<file path="src/rtl/dram_seq_ctrl.sv">
// Sequencer that owns the image DRAM port: LOAD host bytes, RUN the CPU, DUMP the result region.
// Optional build macro DUMP_CHECKSUM_EN adds a 16-bit running sum of dumped bytes (dump_sum).
module dram_seq_ctrl #(
    parameter int ADDR_W     = 16,
    parameter int DATA_W     = 8,
    parameter int LOAD_WORDS = 65536,
    parameter int DUMP_BASE  = 0,
    parameter int DUMP_WORDS = 16384
) (
    input  logic              clka,
    input  logic              rstn,
    input  logic              start,
    input  logic              ld_valid,
    input  logic [DATA_W-1:0] ld_data,
    output logic              ld_ready,
    output logic              cpu_enable,
    input  logic              cpu_finish,
    input  logic [ADDR_W-1:0] cpu_addr,
    input  logic [DATA_W-1:0] cpu_wdata,
    input  logic              cpu_wr,
    input  logic              cpu_rd,
    output logic [ADDR_W-1:0] mem_addr,
    output logic [DATA_W-1:0] mem_wdata,
    output logic              mem_wr,
    output logic              mem_rd,
    input  logic [DATA_W-1:0] mem_rdata,
    output logic              out_valid,
    output logic [DATA_W-1:0] out_data,
    input  logic              out_ready,
    output logic              busy,
    output logic              done,
    output logic [2:0]        state_dbg
`ifdef DUMP_CHECKSUM_EN
    ,
    output logic [15:0]       dump_sum
`endif
);

    // Handshakes: a byte moves on ld_valid && ld_ready and on out_valid && out_ready,
    // in the cycle both are high at the rising edge; valid may not drop while waiting.
    typedef enum logic [2:0] {
        S_IDLE      = 3'd0,
        S_LOAD      = 3'd1,
        S_RUN       = 3'd2,
        S_DUMP_RD   = 3'd3,
        S_DUMP_WAIT = 3'd4,
        S_DUMP_OUT  = 3'd5,
        S_DONE      = 3'd6
    } state_t;

    localparam logic [ADDR_W-1:0] LD_LAST   = ADDR_W'(LOAD_WORDS - 1);
    localparam logic [ADDR_W-1:0] DP_LAST   = ADDR_W'(DUMP_WORDS - 1);
    localparam logic [ADDR_W-1:0] DP_BASE_A = ADDR_W'(DUMP_BASE);

    state_t              state_q, state_d;
    logic [ADDR_W-1:0]   ld_cnt_q, ld_cnt_d;
    logic [ADDR_W-1:0]   dp_cnt_q, dp_cnt_d;
    logic                cpu_enable_q, cpu_enable_d;
    logic                out_valid_q, out_valid_d;
    logic [DATA_W-1:0]   out_data_q, out_data_d;
`ifdef DUMP_CHECKSUM_EN
    logic [15:0]         sum_q, sum_d;
`endif

    always_ff @(posedge clka or negedge rstn) begin
        if (!rstn) begin
            state_q      <= S_IDLE;
            ld_cnt_q     <= '0;
            dp_cnt_q     <= '0;
            cpu_enable_q <= 1'b0;
            out_valid_q  <= 1'b0;
            out_data_q   <= '0;
`ifdef DUMP_CHECKSUM_EN
            sum_q        <= '0;
`endif
        end else begin
            state_q      <= state_d;
            ld_cnt_q     <= ld_cnt_d;
            dp_cnt_q     <= dp_cnt_d;
            cpu_enable_q <= cpu_enable_d;
            out_valid_q  <= out_valid_d;
            out_data_q   <= out_data_d;
`ifdef DUMP_CHECKSUM_EN
            sum_q        <= sum_d;
`endif
        end
    end

    always_comb begin
        state_d     = state_q;
        ld_cnt_d    = ld_cnt_q;
        dp_cnt_d    = dp_cnt_q;
        out_valid_d = out_valid_q;
        out_data_d  = out_data_q;
`ifdef DUMP_CHECKSUM_EN
        sum_d       = sum_q;
`endif
        ld_ready    = 1'b0;
        mem_addr    = '0;
        mem_wdata   = '0;
        mem_wr      = 1'b0;
        mem_rd      = 1'b0;

        case (state_q)
            S_IDLE, S_DONE: begin
                if (start) begin
                    state_d  = S_LOAD;
                    ld_cnt_d = '0;
                    dp_cnt_d = '0;
`ifdef DUMP_CHECKSUM_EN
                    sum_d    = '0;
`endif
                end
            end
            S_LOAD: begin
                ld_ready = 1'b1;
                if (ld_valid) begin
                    mem_addr  = ld_cnt_q;
                    mem_wdata = ld_data;
                    mem_wr    = 1'b1;
                    ld_cnt_d  = ld_cnt_q + 1'b1;
                    if (ld_cnt_q == LD_LAST) begin
                        state_d = S_RUN;
                    end
                end
            end
            S_RUN: begin
                // The CPU owns the port outright; only here can its strobes reach DRAM.
                mem_addr  = cpu_addr;
                mem_wdata = cpu_wdata;
                mem_wr    = cpu_wr;
                mem_rd    = cpu_rd;
                if (cpu_finish) begin
                    state_d = S_DUMP_RD;
                end
            end
            S_DUMP_RD: begin
                mem_addr = DP_BASE_A + dp_cnt_q;
                mem_rd   = 1'b1;
                state_d  = S_DUMP_WAIT;
            end
            S_DUMP_WAIT: begin
                out_data_d  = mem_rdata;
                out_valid_d = 1'b1;
                state_d     = S_DUMP_OUT;
            end
            S_DUMP_OUT: begin
                if (out_ready) begin
                    out_valid_d = 1'b0;
                    dp_cnt_d    = dp_cnt_q + 1'b1;
`ifdef DUMP_CHECKSUM_EN
                    sum_d       = sum_q + {{(16-DATA_W){1'b0}}, out_data_q};
`endif
                    state_d     = (dp_cnt_q == DP_LAST) ? S_DONE : S_DUMP_RD;
                end
            end
            default: begin
                state_d = S_IDLE;
            end
        endcase

        cpu_enable_d = (state_d == S_RUN);
    end

    assign cpu_enable = cpu_enable_q;
    assign out_valid  = out_valid_q;
    assign out_data   = out_data_q;
    assign busy       = (state_q != S_IDLE) && (state_q != S_DONE);
    assign done       = (state_q == S_DONE);
    assign state_dbg  = state_q;
`ifdef DUMP_CHECKSUM_EN
    assign dump_sum   = sum_q;
`endif

endmodule

</file>
<file path="config.mk">
export PLATFORM = ihp-sg13g2
export DESIGN_NAME = dram_seq_ctrl
export DESIGN_NICKNAME = d
export VERILOG_FILES = /design/src/rtl/dram_seq_ctrl.sv
export SDC_FILE = /design/constraint.sdc
export NUM_CORES = 1
export LEC_CHECK = 0
export BUFFER_PORTS_ARGS = -buffer_cell sg13g2_buf_2
export CAP_MARGIN = 15
export CORE_MARGIN = 20
export CORE_UTILIZATION = 35
export DETAILED_ROUTE_END_ITERATION = 7
export SYNTH_ARGS = -nofsm -noshare
export SYNTH_HDL_FRONTEND = slang
export SYNTH_SLANG_ARGS = --single-unit
</file>
<file path="constraint.sdc">
create_clock -name clka -period 1.02 [get_ports clka]
set_input_delay 0.051 -clock clka [delete_from_list [all_inputs] [get_ports clka]]
set_output_delay 0.051 -clock clka [all_outputs]
set_load 0.005 [all_outputs]
</file>
# Yosys cells after proc, flatten, opt, wreduce, memory -nomap -nowiden
# Index checks and enable logic that the tools add are counted.
# op_classes
n_reduce_logical	10
n_addsub	2
muxes	22
eq_ne	13
# ops
op	count
2-to-1 mux 16 bit	4
one-hot mux 16 bit (2 select lines)	2
one-hot mux 16 bit (3 select lines)	1
adder 16 x 1 -> 16 bit (second input constant)	2
2-to-1 mux 3 bit	6
one-hot mux 3 bit (6 select lines)	1
equality test 16 x 14 -> 1 bit (second input constant)	1
equality test 16 bit (second input constant)	1
one-hot mux 8 bit (2 select lines)	1
equality test 3 x 2 -> 1 bit (second input constant)	3
equality test 3 bit (second input constant)	3
2-to-1 mux 8 bit	1
!= test 2 bit (second input constant)	3
one-hot mux 1 bit (2 select lines)	3
AND reduction 3 bit	2
nonzero test 2 bit	3
equality test 3 x 1 -> 1 bit (second input constant)	1
logical NOT 3 bit	1
2-to-1 mux 1 bit	3
!= test 3 bit (second input constant)	1
nonzero test 3 bit	1
AND reduction 2 bit	1
OR reduction 2 bit	1
logical AND 1 bit	1
# word_totals
elab_cells	53
in_bits	48
register_bits	45

# Depth between registers and ports, before layout
# Gate-level depths: netlist of run 1.
# logic_depth
ltp_word	5
depth_mapped	7
ltp_nobuf	5

# Worst setup path before layout of run 1
# No wires, ideal clock.
# synth_timing
path_kind	register to register
from	reg state_q[2] (netlist: state_dbg[2])
to	reg ld_cnt_q[14]
required_time_ns	0.898
stages_incl_launch_ff	8
arrival_ns	1.025
setup_slack_ns	-0.127
setup_time_ns	0.122
cell_sequence	dfrbpq_1 buf_8 xnor2_1 and2_1 buf_8 o21ai_1 nor4_2 mux2_1
# synth_between
elab_chain_cells	4
elab_cells_between_ends	9
# synth_rtl
item	line	rtl
start, declared	55	state_t state_q, state_d;
start signal, assigned	77	state_q <= state_d;
equality test 3 bit or logical NOT 3 bit (tied branches)	104	case (state_q)
OR reduction 2 bit	104	
!= test 2 bit (no line) or nonzero test 2 bit (tied branches)	n/a	
AND reduction 3 bit (no line)	n/a	
end signal, assigned	78	ld_cnt_q <= ld_cnt_d;
end, declared	56	logic [ADDR_W-1:0] ld_cnt_q, ld_cnt_d;
# Parallel ways exist; a longest one is shown, timed or not.
# A chain may end at the register's enable or synchronous reset.

# Worst setup path in the final report of run 1
# layout_timing
from	reg state_q[2] (netlist: state_dbg[2])
to	out mem_addr[14]
# layout_between
elab_chain_cells	2
elab_cells_between_ends	4
# layout_rtl
item	line	rtl
equality test 3 x 2 -> 1 bit or equality test 3 x 1 -> 1 bit (tied branches)	104	
one-hot mux 16 bit (3 select lines) (*)	104	
end, declared	22	output logic [ADDR_W-1:0] mem_addr,
# Every way passes the cells marked *; elsewhere a longest branch is shown, timed or not.

==> results.sh, run 1 <==
export IMPL_status="finished with violations"
export IMPL_violations="setup timing"
export IMPL_dpl_cell_count=477
export IMPL_p_per_area_nw_per_um2=538
export IMPL_htree_levels=3
export IMPL_die_h_um=157
export IMPL_period_minus_slack_ps=1210
export IMPL_core_area_um2=13200
export IMPL_ios=90
export IMPL_grt_pass1_wl_um=20100
export IMPL_via_per_inst=5.67
export IMPL_rows=30
export IMPL_tapCellCount=0
export IMPL_design_area_um2=7350
export IMPL_whs_ps=37.7
export IMPL_layout_nets=574
export IMPL_ys_seq_elements=45
export IMPL_total_power_mw=3.95
export IMPL_final_common_cell="buf_2"
export IMPL_drv_fanout=0
export IMPL_place_ws_ps=-167
export IMPL_setup_viol=55
export IMPL_final_core_utilization_pct=55.6
export IMPL_synth_main_ff_cell="dfrbpq_1"
export IMPL_ys_types=33
export IMPL_cp_startpoint="state_dbg[2]$_DFF_PN0_"
export IMPL_placed_area_um2=6310
export IMPL_cts_buffers=9
export IMPL_fin_ws_ps=-188
export IMPL_rrSetupSlack_ps=-160
export IMPL_syn_nets=358
export IMPL_setup_tns_final_ps=-6200
export IMPL_worst_r2r_endpoint="dp_cnt_q[12]$_DFFE_PN0P_"
export IMPL_cts_root_buffer="buf_4"
export IMPL_rsz0062_at_grt="true"
export IMPL_synth_compound_area_share_pct=15.6
export IMPL_ant_nets=0
export IMPL_final_cell_count_no_fill=530
export IMPL_antenna_cells=0
export IMPL_grt_pass1_vias=3074
export IMPL_cts_tree="done"
export IMPL_drt_total_wl_um=13600
export IMPL_start_util_pct=36.4
export IMPL_synth_comb_area_leader="simple AND/OR/NAND/NOR gates"
export IMPL_drc=0
export IMPL_r2r_start="state_dbg[2]$_DFF_PN0_"
export IMPL_cts_clk_slew_worst_paths_ps=40
export IMPL_drt_pre_antenna_iters=4
export IMPL_drv_cap=0
export IMPL_critPathKind="flip-flop to output pin"
export IMPL_clk_latency_ps=230
export IMPL_drt_iter0_markers=161
export IMPL_hold_class="input pin to flip-flop"
export IMPL_die_area_um2=24700
export IMPL_ctsLongestPathBuffers=2
export IMPL_cp_required_ps=970
export IMPL_gp_congestion=0.562
export IMPL_synthMuxAreaShare_pct=3.77
export IMPL_p_leak_nw=420
export IMPL_cp_start_kind="flip-flop"
export IMPL_clkSinkCount=45
export IMPL_worstPathArrival_ps=1160
export IMPL_synth_simple_area_share_pct=21.5
export IMPL_gr_usage_all_layers_pct=7.31
export IMPL_synthCells=310
export IMPL_grt_max_degree=9
export IMPL_ir_drop_mv=5.75
export IMPL_synthToLayoutAreaGrowth_pct=52.8
export IMPL_ys_seq_area_share_pct=45.9
export IMPL_r2r_cells=10
export IMPL_yosys_area_share_xor_xnor_pct=5.74
export IMPL_layout_drive_gt1_share_pct=37.7
export IMPL_cp_max_fo=8
export IMPL_finalCritPeriodShare_pct=118
export IMPL_crit_end="mem_addr[14]"
export IMPL_syn_area_um2=4810
export IMPL_cp_end_kind="output pin"
export IMPL_fmaxAchievable_mhz=828
export IMPL_hold_viol=0
export IMPL_final_cell_mix="buf_2, buf_1, inv_1"
export IMPL_die_w_um=157
export IMPL_skew_ps=9.57
export IMPL_syn_avg_cell_area_um2=15.5
export IMPL_synth_warnings=1
export IMPL_port_buffers=89
export IMPL_vias=3004
export IMPL_drv_slew=0
export IMPL_worst_pin_slew_ps=240
export IMPL_grt_overflow_total=0
export IMPL_relSlewSlack_pct=90.4
export IMPL_hpwl_um=10600
export IMPL_antenna_found_initial=0
export IMPL_wire_per_inst_um=25.7
layout make-up:
cell class	count	area [µm²]
clock buffer	12	152
clock inverter	3	16.3
fill	751	5880
inverter	34	191
multi-input combinational	215	2390
sequential	45	2230
timing repair buffer	221	2370
kinds of logic (layout without fill, tap and decap cells):
| family | count (synthesis) | in the layout |
|---|---|---|
| AO/OA/AOI/OAI | 76 | 76 |
| XOR/XNOR | 19 | 19 |
| buffers and inverters | 50 | 270 |
| flip-flops | 45 | 45 |
| multiplexers | 10 | 10 |
| AND/OR/NAND/NOR | 110 | 110 |
cell usage after synthesis (all sizes together) (3+ instances only):
cell type / count / area, µm²
a21oi: 17 / 160
nand3b: 3 / 38.1
inv: 34 / 185
mux2: 10 / 181
nor4: 7 / 109
and2: 9 / 81.6
nor3: 5 / 52.6
or2: 3 / 27.2
nand4: 13 / 142
nand3: 11 / 99.8
o21ai: 32 / 290
dfrbpq: 45 / 2200
a22oi: 24 / 260
nand2: 16 / 116
a21o: 3 / 38.1
buf: 16 / 178
nor2b: 4 / 39.9
xnor2: 17 / 247
nor2: 31 / 229
sequential cells by signal, indices dropped and copies added, names as in the netlist:
name        flops
dp_cnt_q       16
out_valid       1
ld_cnt_q       16
out_data        8
state_dbg       3
cpu_enable      1
critical path, cell delays in order, from the launching register on:
cell and delay (ps):
dfrbpq_2 210, buf_8 80, nand2b_2 120, nor2_2 80, buf_8 100, buf_1 70, a22oi_1 80, o21ai_1 70
buf_2 120
power by group:
group	switching, mW	internal (mW)	total [mW]
Sequential	0.0315	2.52	2.55
Combinational	0.313	0.316	0.629
Clock	0.408	0.366	0.775
timing repair:
action | CTS | global route
pin swaps | 41 | 39
hold endpoints to repair | 4 | 3
endpoints found under the setup margin | 59 | 70
hold buffers | 4 | 3
resized for setup | 55 | 40
setup buffers | 27 | 17
per-layer routing:
metal / GRT usage, % / routed length [µm] / vias to the layer above
Metal1: - / - / 1553
Metal2: 16.6 / 6680 / 1371
Metal3: 13.0 / 6610 / 78
Metal4: 0 / 348 / 2
Metal5: 0 / 0 / -
worst min path at each step:
stage | startpoint | end | cells after the start
final | mem_rdata[0] | out_data[0]$_DFFE_PN0P_ | 2
after global routing | mem_rdata[0] | out_data[0]$_DFFE_PN0P_ | 2
after CTS | mem_rdata[2] | out_data[2]$_DFFE_PN0P_ | 2
after detailed placement | mem_rdata[4] | out_data[4]$_DFFE_PN0P_ | 2
after global placement | mem_rdata[2] | out_data[2]$_DFFE_PN0P_ | 2
after floorplan | rstn | cpu_enable$_DFF_PN0_ | 0
Note: power is estimated with default switching activity, not from simulation.
==> run 2: changes to the inputs <==
Clock period 1.02 ns to 1 ns, I/O delays scaled along.
==> run 2 against run 1 <==
The flow still finishes with violations (setup timing). Combinational power down 2%. Setup slack worse by 24 ps. Core utilization up 0.95 points. Total power up 2.1%. First-iteration DRC count down 8.7%. Global-route usage up 0.090 points.
==> results.sh, run 2 (synthesis gave the netlist of run 1 again) <==
export IMPL_cp_end_kind="output pin"
export IMPL_die_w_um=157
export IMPL_cts_root_buffer="buf_4"
export IMPL_clkSinkCount=45
export IMPL_cts_clk_slew_worst_paths_ps=50
export IMPL_crit_end="mem_addr[12]"
export IMPL_cp_startpoint="state_dbg[2]$_DFF_PN0_"
export IMPL_via_per_inst=5.55
export IMPL_worst_pin_slew_ps=234
export IMPL_grt_overflow_total=0
export IMPL_clk_latency_ps=230
export IMPL_cts_buffers=9
export IMPL_cp_slowest_stage_delay_ps=200
export IMPL_hpwl_um=10400
export IMPL_tapCellCount=0
export IMPL_p_per_area_nw_per_um2=540
export IMPL_htree_levels=3
export IMPL_gp_congestion=0.560
export IMPL_min_delay_start="mem_rdata[0]"
export IMPL_status="finished with violations"
export IMPL_drv_cap=0
export IMPL_wl_metal3_um=6750
export IMPL_start_util_pct=36.4
export IMPL_layout_nets=593
export IMPL_dpl_cell_count=484
export IMPL_antenna_found_initial=0
export IMPL_drt_total_wl_um=13900
export IMPL_hold_class="input pin to flip-flop"
export IMPL_wire_per_inst_um=25.3
export IMPL_rows=30
export IMPL_core_area_um2=13200
export IMPL_metal2_length_um=6870
export IMPL_final_cell_mix="buf_2, buf_1, inv_1, dfrbpq_1, o21ai_1"
export IMPL_final_core_utilization_pct=56.5
export IMPL_vias=3055
export IMPL_setup_viol=69
export IMPL_ant_nets=0
export IMPL_rrSetupSlack_ps=-200
export IMPL_cp_required_ps=950
export IMPL_worstPathArrival_ps=1160
export IMPL_antenna_cells=0
export IMPL_violations="setup timing"
export IMPL_cts_tree="done"
export IMPL_drc=0
export IMPL_crit_chain="buf_8, nand2b_2, nor2_2, buf_8, buf_8, a22oi_1, o21ai_1, buf_2"
export IMPL_cp_depth=8
export IMPL_dr_wl_metal4_um=317
export IMPL_grt_pass1_wl_um=20400
export IMPL_cp_start_kind="flip-flop"
export IMPL_relSlewSlack_pct=90.7
export IMPL_final_common_cell="buf_2"
export IMPL_rsz0062_at_grt="true"
export IMPL_fin_ws_ps=-212
export IMPL_final_cell_count_no_fill=550
export IMPL_gr_usage_all_layers_pct=7.40
export IMPL_layout_drive_gt1_share_pct=37.8
export IMPL_ctsLongestPathBuffers=2
export IMPL_grt_max_degree=9
export IMPL_worst_path_most_repeated_cell="buf_8"
export IMPL_r2r_start="state_dbg[2]$_DFF_PN0_"
export IMPL_cp_top_family="buffers and inverters"
export IMPL_skew_ps=7.03
export IMPL_synthToLayoutAreaGrowth_pct=55.4
export IMPL_period_minus_slack_ps=1210
export IMPL_finalCritPeriodShare_pct=121
export IMPL_fmaxAchievable_mhz=825
export IMPL_drt_iter0_markers=147
export IMPL_cp_max_fo=8
export IMPL_port_buffers=89
export IMPL_drt_pre_antenna_iters=4
export IMPL_worstPathBufferInverterCount=4
export IMPL_drv_fanout=0
export IMPL_die_area_um2=24700
export IMPL_ios=90
export IMPL_slowest_stage="dfrbpq_2"
export IMPL_p_leak_nw=417
export IMPL_critPathKind="flip-flop to output pin"
export IMPL_worst_r2r_endpoint="dp_cnt_q[6]$_DFFE_PN0P_"
export IMPL_drv_slew=0
export IMPL_r2r_cells=10
export IMPL_grt_pass1_vias=3129
export IMPL_ir_drop_mv=7.91
export IMPL_hold_viol=0
export IMPL_die_h_um=157
==> run 2: cell types whose count changed in the layout (fill, tap and decap cells not counted), sizes merged <==
cell         change
buf             +23
dlygate4sd3      -3
==> run 2: per-layer routing <==
metal / part of all wire [%] / up-vias / track usage [%]
Metal5: 0.086 / - / 0
Metal2: 49 / 1400 / 17.2
Metal4: 2.3 / 4 / 0
Metal3: 48 / 61 / 12.9
Metal1: - / 1590 / -
==> run 2: through the flow <==
step / TNS [ps] / hold WS [ps] / setup slack, ps / cell area [µm²] / total power [mW]
2_1_floorplan: -646 / 147 / -126 / 4890 / 2.86
3_3_place_gp: -2550 / 239 / -111 / 6400 / 3.14
3_5_place_dp: -3260 / 240 / -155 / 6400 / 3.16
4_1_cts: -7770 / 0.248 / -212 / 7250 / 4.03
5_1_grt: -14180 / 3.51 / -293 / 7470 / 4.17
6_report: -9200 / 17.4 / -212 / 7470 / 4.03
==> run 2: where the power goes <==
| part | internal (mW) | switching [mW] | total (mW) |
|---|---|---|---|
| clock network | 0.385 | 0.438 | 0.823 |
| logic | 0.296 | 0.322 | 0.618 |
| registers | 2.56 | 0.0324 | 2.59 |
==> run 2: what timing repair did <==
action / CTS / global route
setup buffers: 57 / 15
resized for setup: 61 / 23
hold buffers: 3 / 1
hold endpoints to repair: 3 / 1
endpoints found under the setup margin: 67 / 74
pin swaps: 38 / 43
==> run 2: worst min path at each step <==
stage	depth (start not counted)	endpoint	slack, ps
after floorplan	0	cpu_enable$_DFF_PN0_	150
after global placement	2	out_data[3]$_DFFE_PN0P_	240
after detailed placement	2	out_data[3]$_DFFE_PN0P_	240
after CTS	2	out_data[0]$_DFFE_PN0P_	0.2
after global routing	2	out_data[0]$_DFFE_PN0P_	4
final	2	out_data[0]$_DFFE_PN0P_	20
==> run 2: layout make-up <==
| type | count | area (µm²) |
|---|---|---|
| clock buffers | 13 | 160 |
| clock inverters | 3 | 16.3 |
| fillers | 728 | 5750 |
| inverters | 34 | 192 |
| multi-input cells | 215 | 2400 |
| flip-flops and latches | 45 | 2220 |
| repair buffers | 240 | 2490 |
==> run 3: changes to the inputs <==
Settings changed: CORE_ASPECT_RATIO set to 0.7.
==> run 3 against run 2 <==
The flow still finishes with violations (setup timing). Clock power up 45%. Sequential cell count unchanged. Core utilization increased by 0.10 points. Total power grew 9.3%. First-iteration DRC count is 2.7% higher. Final cell count decreased by 2.5%. Register-to-register slack better by 20 ps.
==> results.sh, run 3 (synthesis gave the netlist of run 1 again) <==
export IMPL_final_core_utilization_pct=56.6
export IMPL_critPathKind="flip-flop to output pin"
export IMPL_grt_overflow_total=0
export IMPL_rrSetupSlack_ps=-180
export IMPL_drv_slew=0
export IMPL_drc=0
export IMPL_fmaxAchievable_mhz=833
export IMPL_place_ws_ps=-143
export IMPL_rows=25
export IMPL_antenna_cells=0
export IMPL_drv_cap=0
export IMPL_drt_total_wl_um=14000
export IMPL_grt_max_degree=9
export IMPL_dr_wl_metal4_um=496
export IMPL_grt_pass1_vias=3046
export IMPL_crit_chain="nor2b_2, buf_1, and3_2, buf_8, buf_16, buf_16, a22oi_1, inv_1, buf_2"
export IMPL_clkPwrFrac_pct=27.1
export IMPL_cp_required_ps=950
export IMPL_p_leak_nw=417
export IMPL_final_cell_count_no_fill=536
export IMPL_p_per_area_nw_per_um2=590
export IMPL_p_int_mw=3.57
export IMPL_die_w_um=180
export IMPL_final_common_cell="buf_2"
export IMPL_clkSinkCount=45
export IMPL_start_util_pct=36.4
export IMPL_antenna_found_initial=0
export IMPL_cp_slowest_stage_delay_ps=200
export IMPL_via_per_inst=5.63
export IMPL_drt_iter0_markers=151
export IMPL_hold_buffers=0
export IMPL_htree_levels=3
export IMPL_rsz0062_at_grt="true"
export IMPL_tapCellCount=0
export IMPL_ir_drop_mv=13.5
export IMPL_core_area_um2=13200
export IMPL_cts_root_buffer="buf_8"
export IMPL_swShare_pct=19.2
export IMPL_cp_end_kind="output pin"
export IMPL_finalCritPeriodShare_pct=120
export IMPL_relSlewSlack_pct=91.8
export IMPL_cts_tree="done"
export IMPL_skew_ps=2.97
export IMPL_pwr_share_seq_pct=59.1
export IMPL_synthToLayoutAreaGrowth_pct=55.4
export IMPL_worst_path_most_repeated_cell="buf_16"
export IMPL_die_area_um2=24900
export IMPL_port_buffers=89
export IMPL_metal2_length_um=6650
export IMPL_grt_pass1_wl_um=20700
export IMPL_hpwl_um=10900
export IMPL_setup_viol=70
export IMPL_hold_viol=0
export IMPL_ctsLongestPathBuffers=2
export IMPL_status="finished with violations"
export IMPL_gp_congestion=0.600
export IMPL_wire_per_inst_um=26.1
export IMPL_dpl_cell_count=488
export IMPL_final_cell_mix="buf_2, buf_1, inv_1"
export IMPL_layout_nets=580
export IMPL_wl_metal3_um=6830
export IMPL_worstPathBufferInverterCount=6
export IMPL_netSwitchingPower_uw=845
export IMPL_worstPathArrival_ps=1150
export IMPL_gr_usage_all_layers_pct=7.33
export IMPL_fin_ws_ps=-200
export IMPL_worst_pin_slew_ps=206
export IMPL_cp_max_fo=6
export IMPL_setup_tns_final_ps=-8830
export IMPL_hold_class="input pin to flip-flop"
export IMPL_cts_buffers=9
export IMPL_drt_pre_antenna_iters=4
export IMPL_cp_start_kind="flip-flop"
export IMPL_die_h_um=138
export IMPL_violations="setup timing"
export IMPL_ant_nets=0
export IMPL_slowest_stage="dfrbpq_2"
export IMPL_clk_latency_ps=170
export IMPL_cp_top_family="buffers and inverters"
export IMPL_drv_fanout=0
export IMPL_ios=90
export IMPL_comb_power_share_pct=13.9
export IMPL_vias=3017
export IMPL_cts_clk_slew_worst_paths_ps=30
export IMPL_layout_drive_gt1_share_pct=36.4
export IMPL_period_minus_slack_ps=1200
run 3: changes by cell type in the layout (fill, tap and decap cells not counted), moves of 3 or more:
cell	before	now
buf_16	3	6
buf_2	118	109
buf_4	14	4
buf_8	21	29
dlygate4sd3_1	4	0
run 3: worst register-to-register path, stage delays in order, from the launching register on:
cell      delay, ps
dfrbpq_2        200
buf_2            90
xnor2_1         100
buf_2           110
a22oi_1         110
buf_8           120
buf_8            70
nand3b_1         70
nand3_1         100
o21ai_1          70
run 3: area by class of cell:
cell class / count / area, µm²
inverters: 34 / 187
clock buffers: 12 / 234
fillers: 720 / 5730
clock inverters: 3 / 16.3
repair buffers: 227 / 2430
flip-flops and latches: 45 / 2220
multi-input cells: 215 / 2380
run 3: per-stage QoR:
step / power, mW / area [µm²] / hold WS [ps]
floorplan: 2.86 / 4890 / 147
global placement: 3.13 / 6440 / 245
detailed placement: 3.15 / 6440 / 249
CTS: 4.39 / 7260 / 63.2
global route: 4.54 / 7470 / 68.3
finish: 4.41 / 7470 / 69.8
run 3: final timing paths:
| check | startpoint | depth (start not counted) | end |
|---|---|---|---|
| max | state_dbg[0]$_DFF_PN0_ | 9 | mem_wdata[2] |
| max reg2reg | state_dbg[2]$_DFF_PN0_ | 9 | dp_cnt_q[12]$_DFFE_PN0P_ |
| min | mem_rdata[7] | 2 | out_data[7]$_DFFE_PN0P_ |
| min reg2reg | out_valid$_DFFE_PN0P_ | 1 | out_valid$_DFFE_PN0P_ |
| min in group asynchronous | rstn | 1 | ld_cnt_q[11]$_DFFE_PN0P_ |
| max in group asynchronous | rstn | 3 | out_data[5]$_DFFE_PN0P_ |
run 3: metal layers:
metal	global-route usage, %	part of all wire [%]	vias up
Metal1	-	-	1562
Metal2	16.5	48	1355
Metal3	13.2	49	100
Metal4	0	3.5	0
Metal5	0	0	-
run 3: timing repair:
action                                  4_1_cts  5_1_grt
gates resized for setup                      51       23
setup buffers                                27       11
pin swaps                                    46       36
endpoints found under the setup margin       66       71
run 3: power groups by stage:
stage	clock network [mW]	registers [mW]	logic, mW
after detailed placement	0	2.62	0.526
after global routing	1.28	2.61	0.655
final	1.19	2.61	0.611
after floorplan	0	2.65	0.210
after global placement	0	2.63	0.505
after CTS	1.22	2.60	0.574
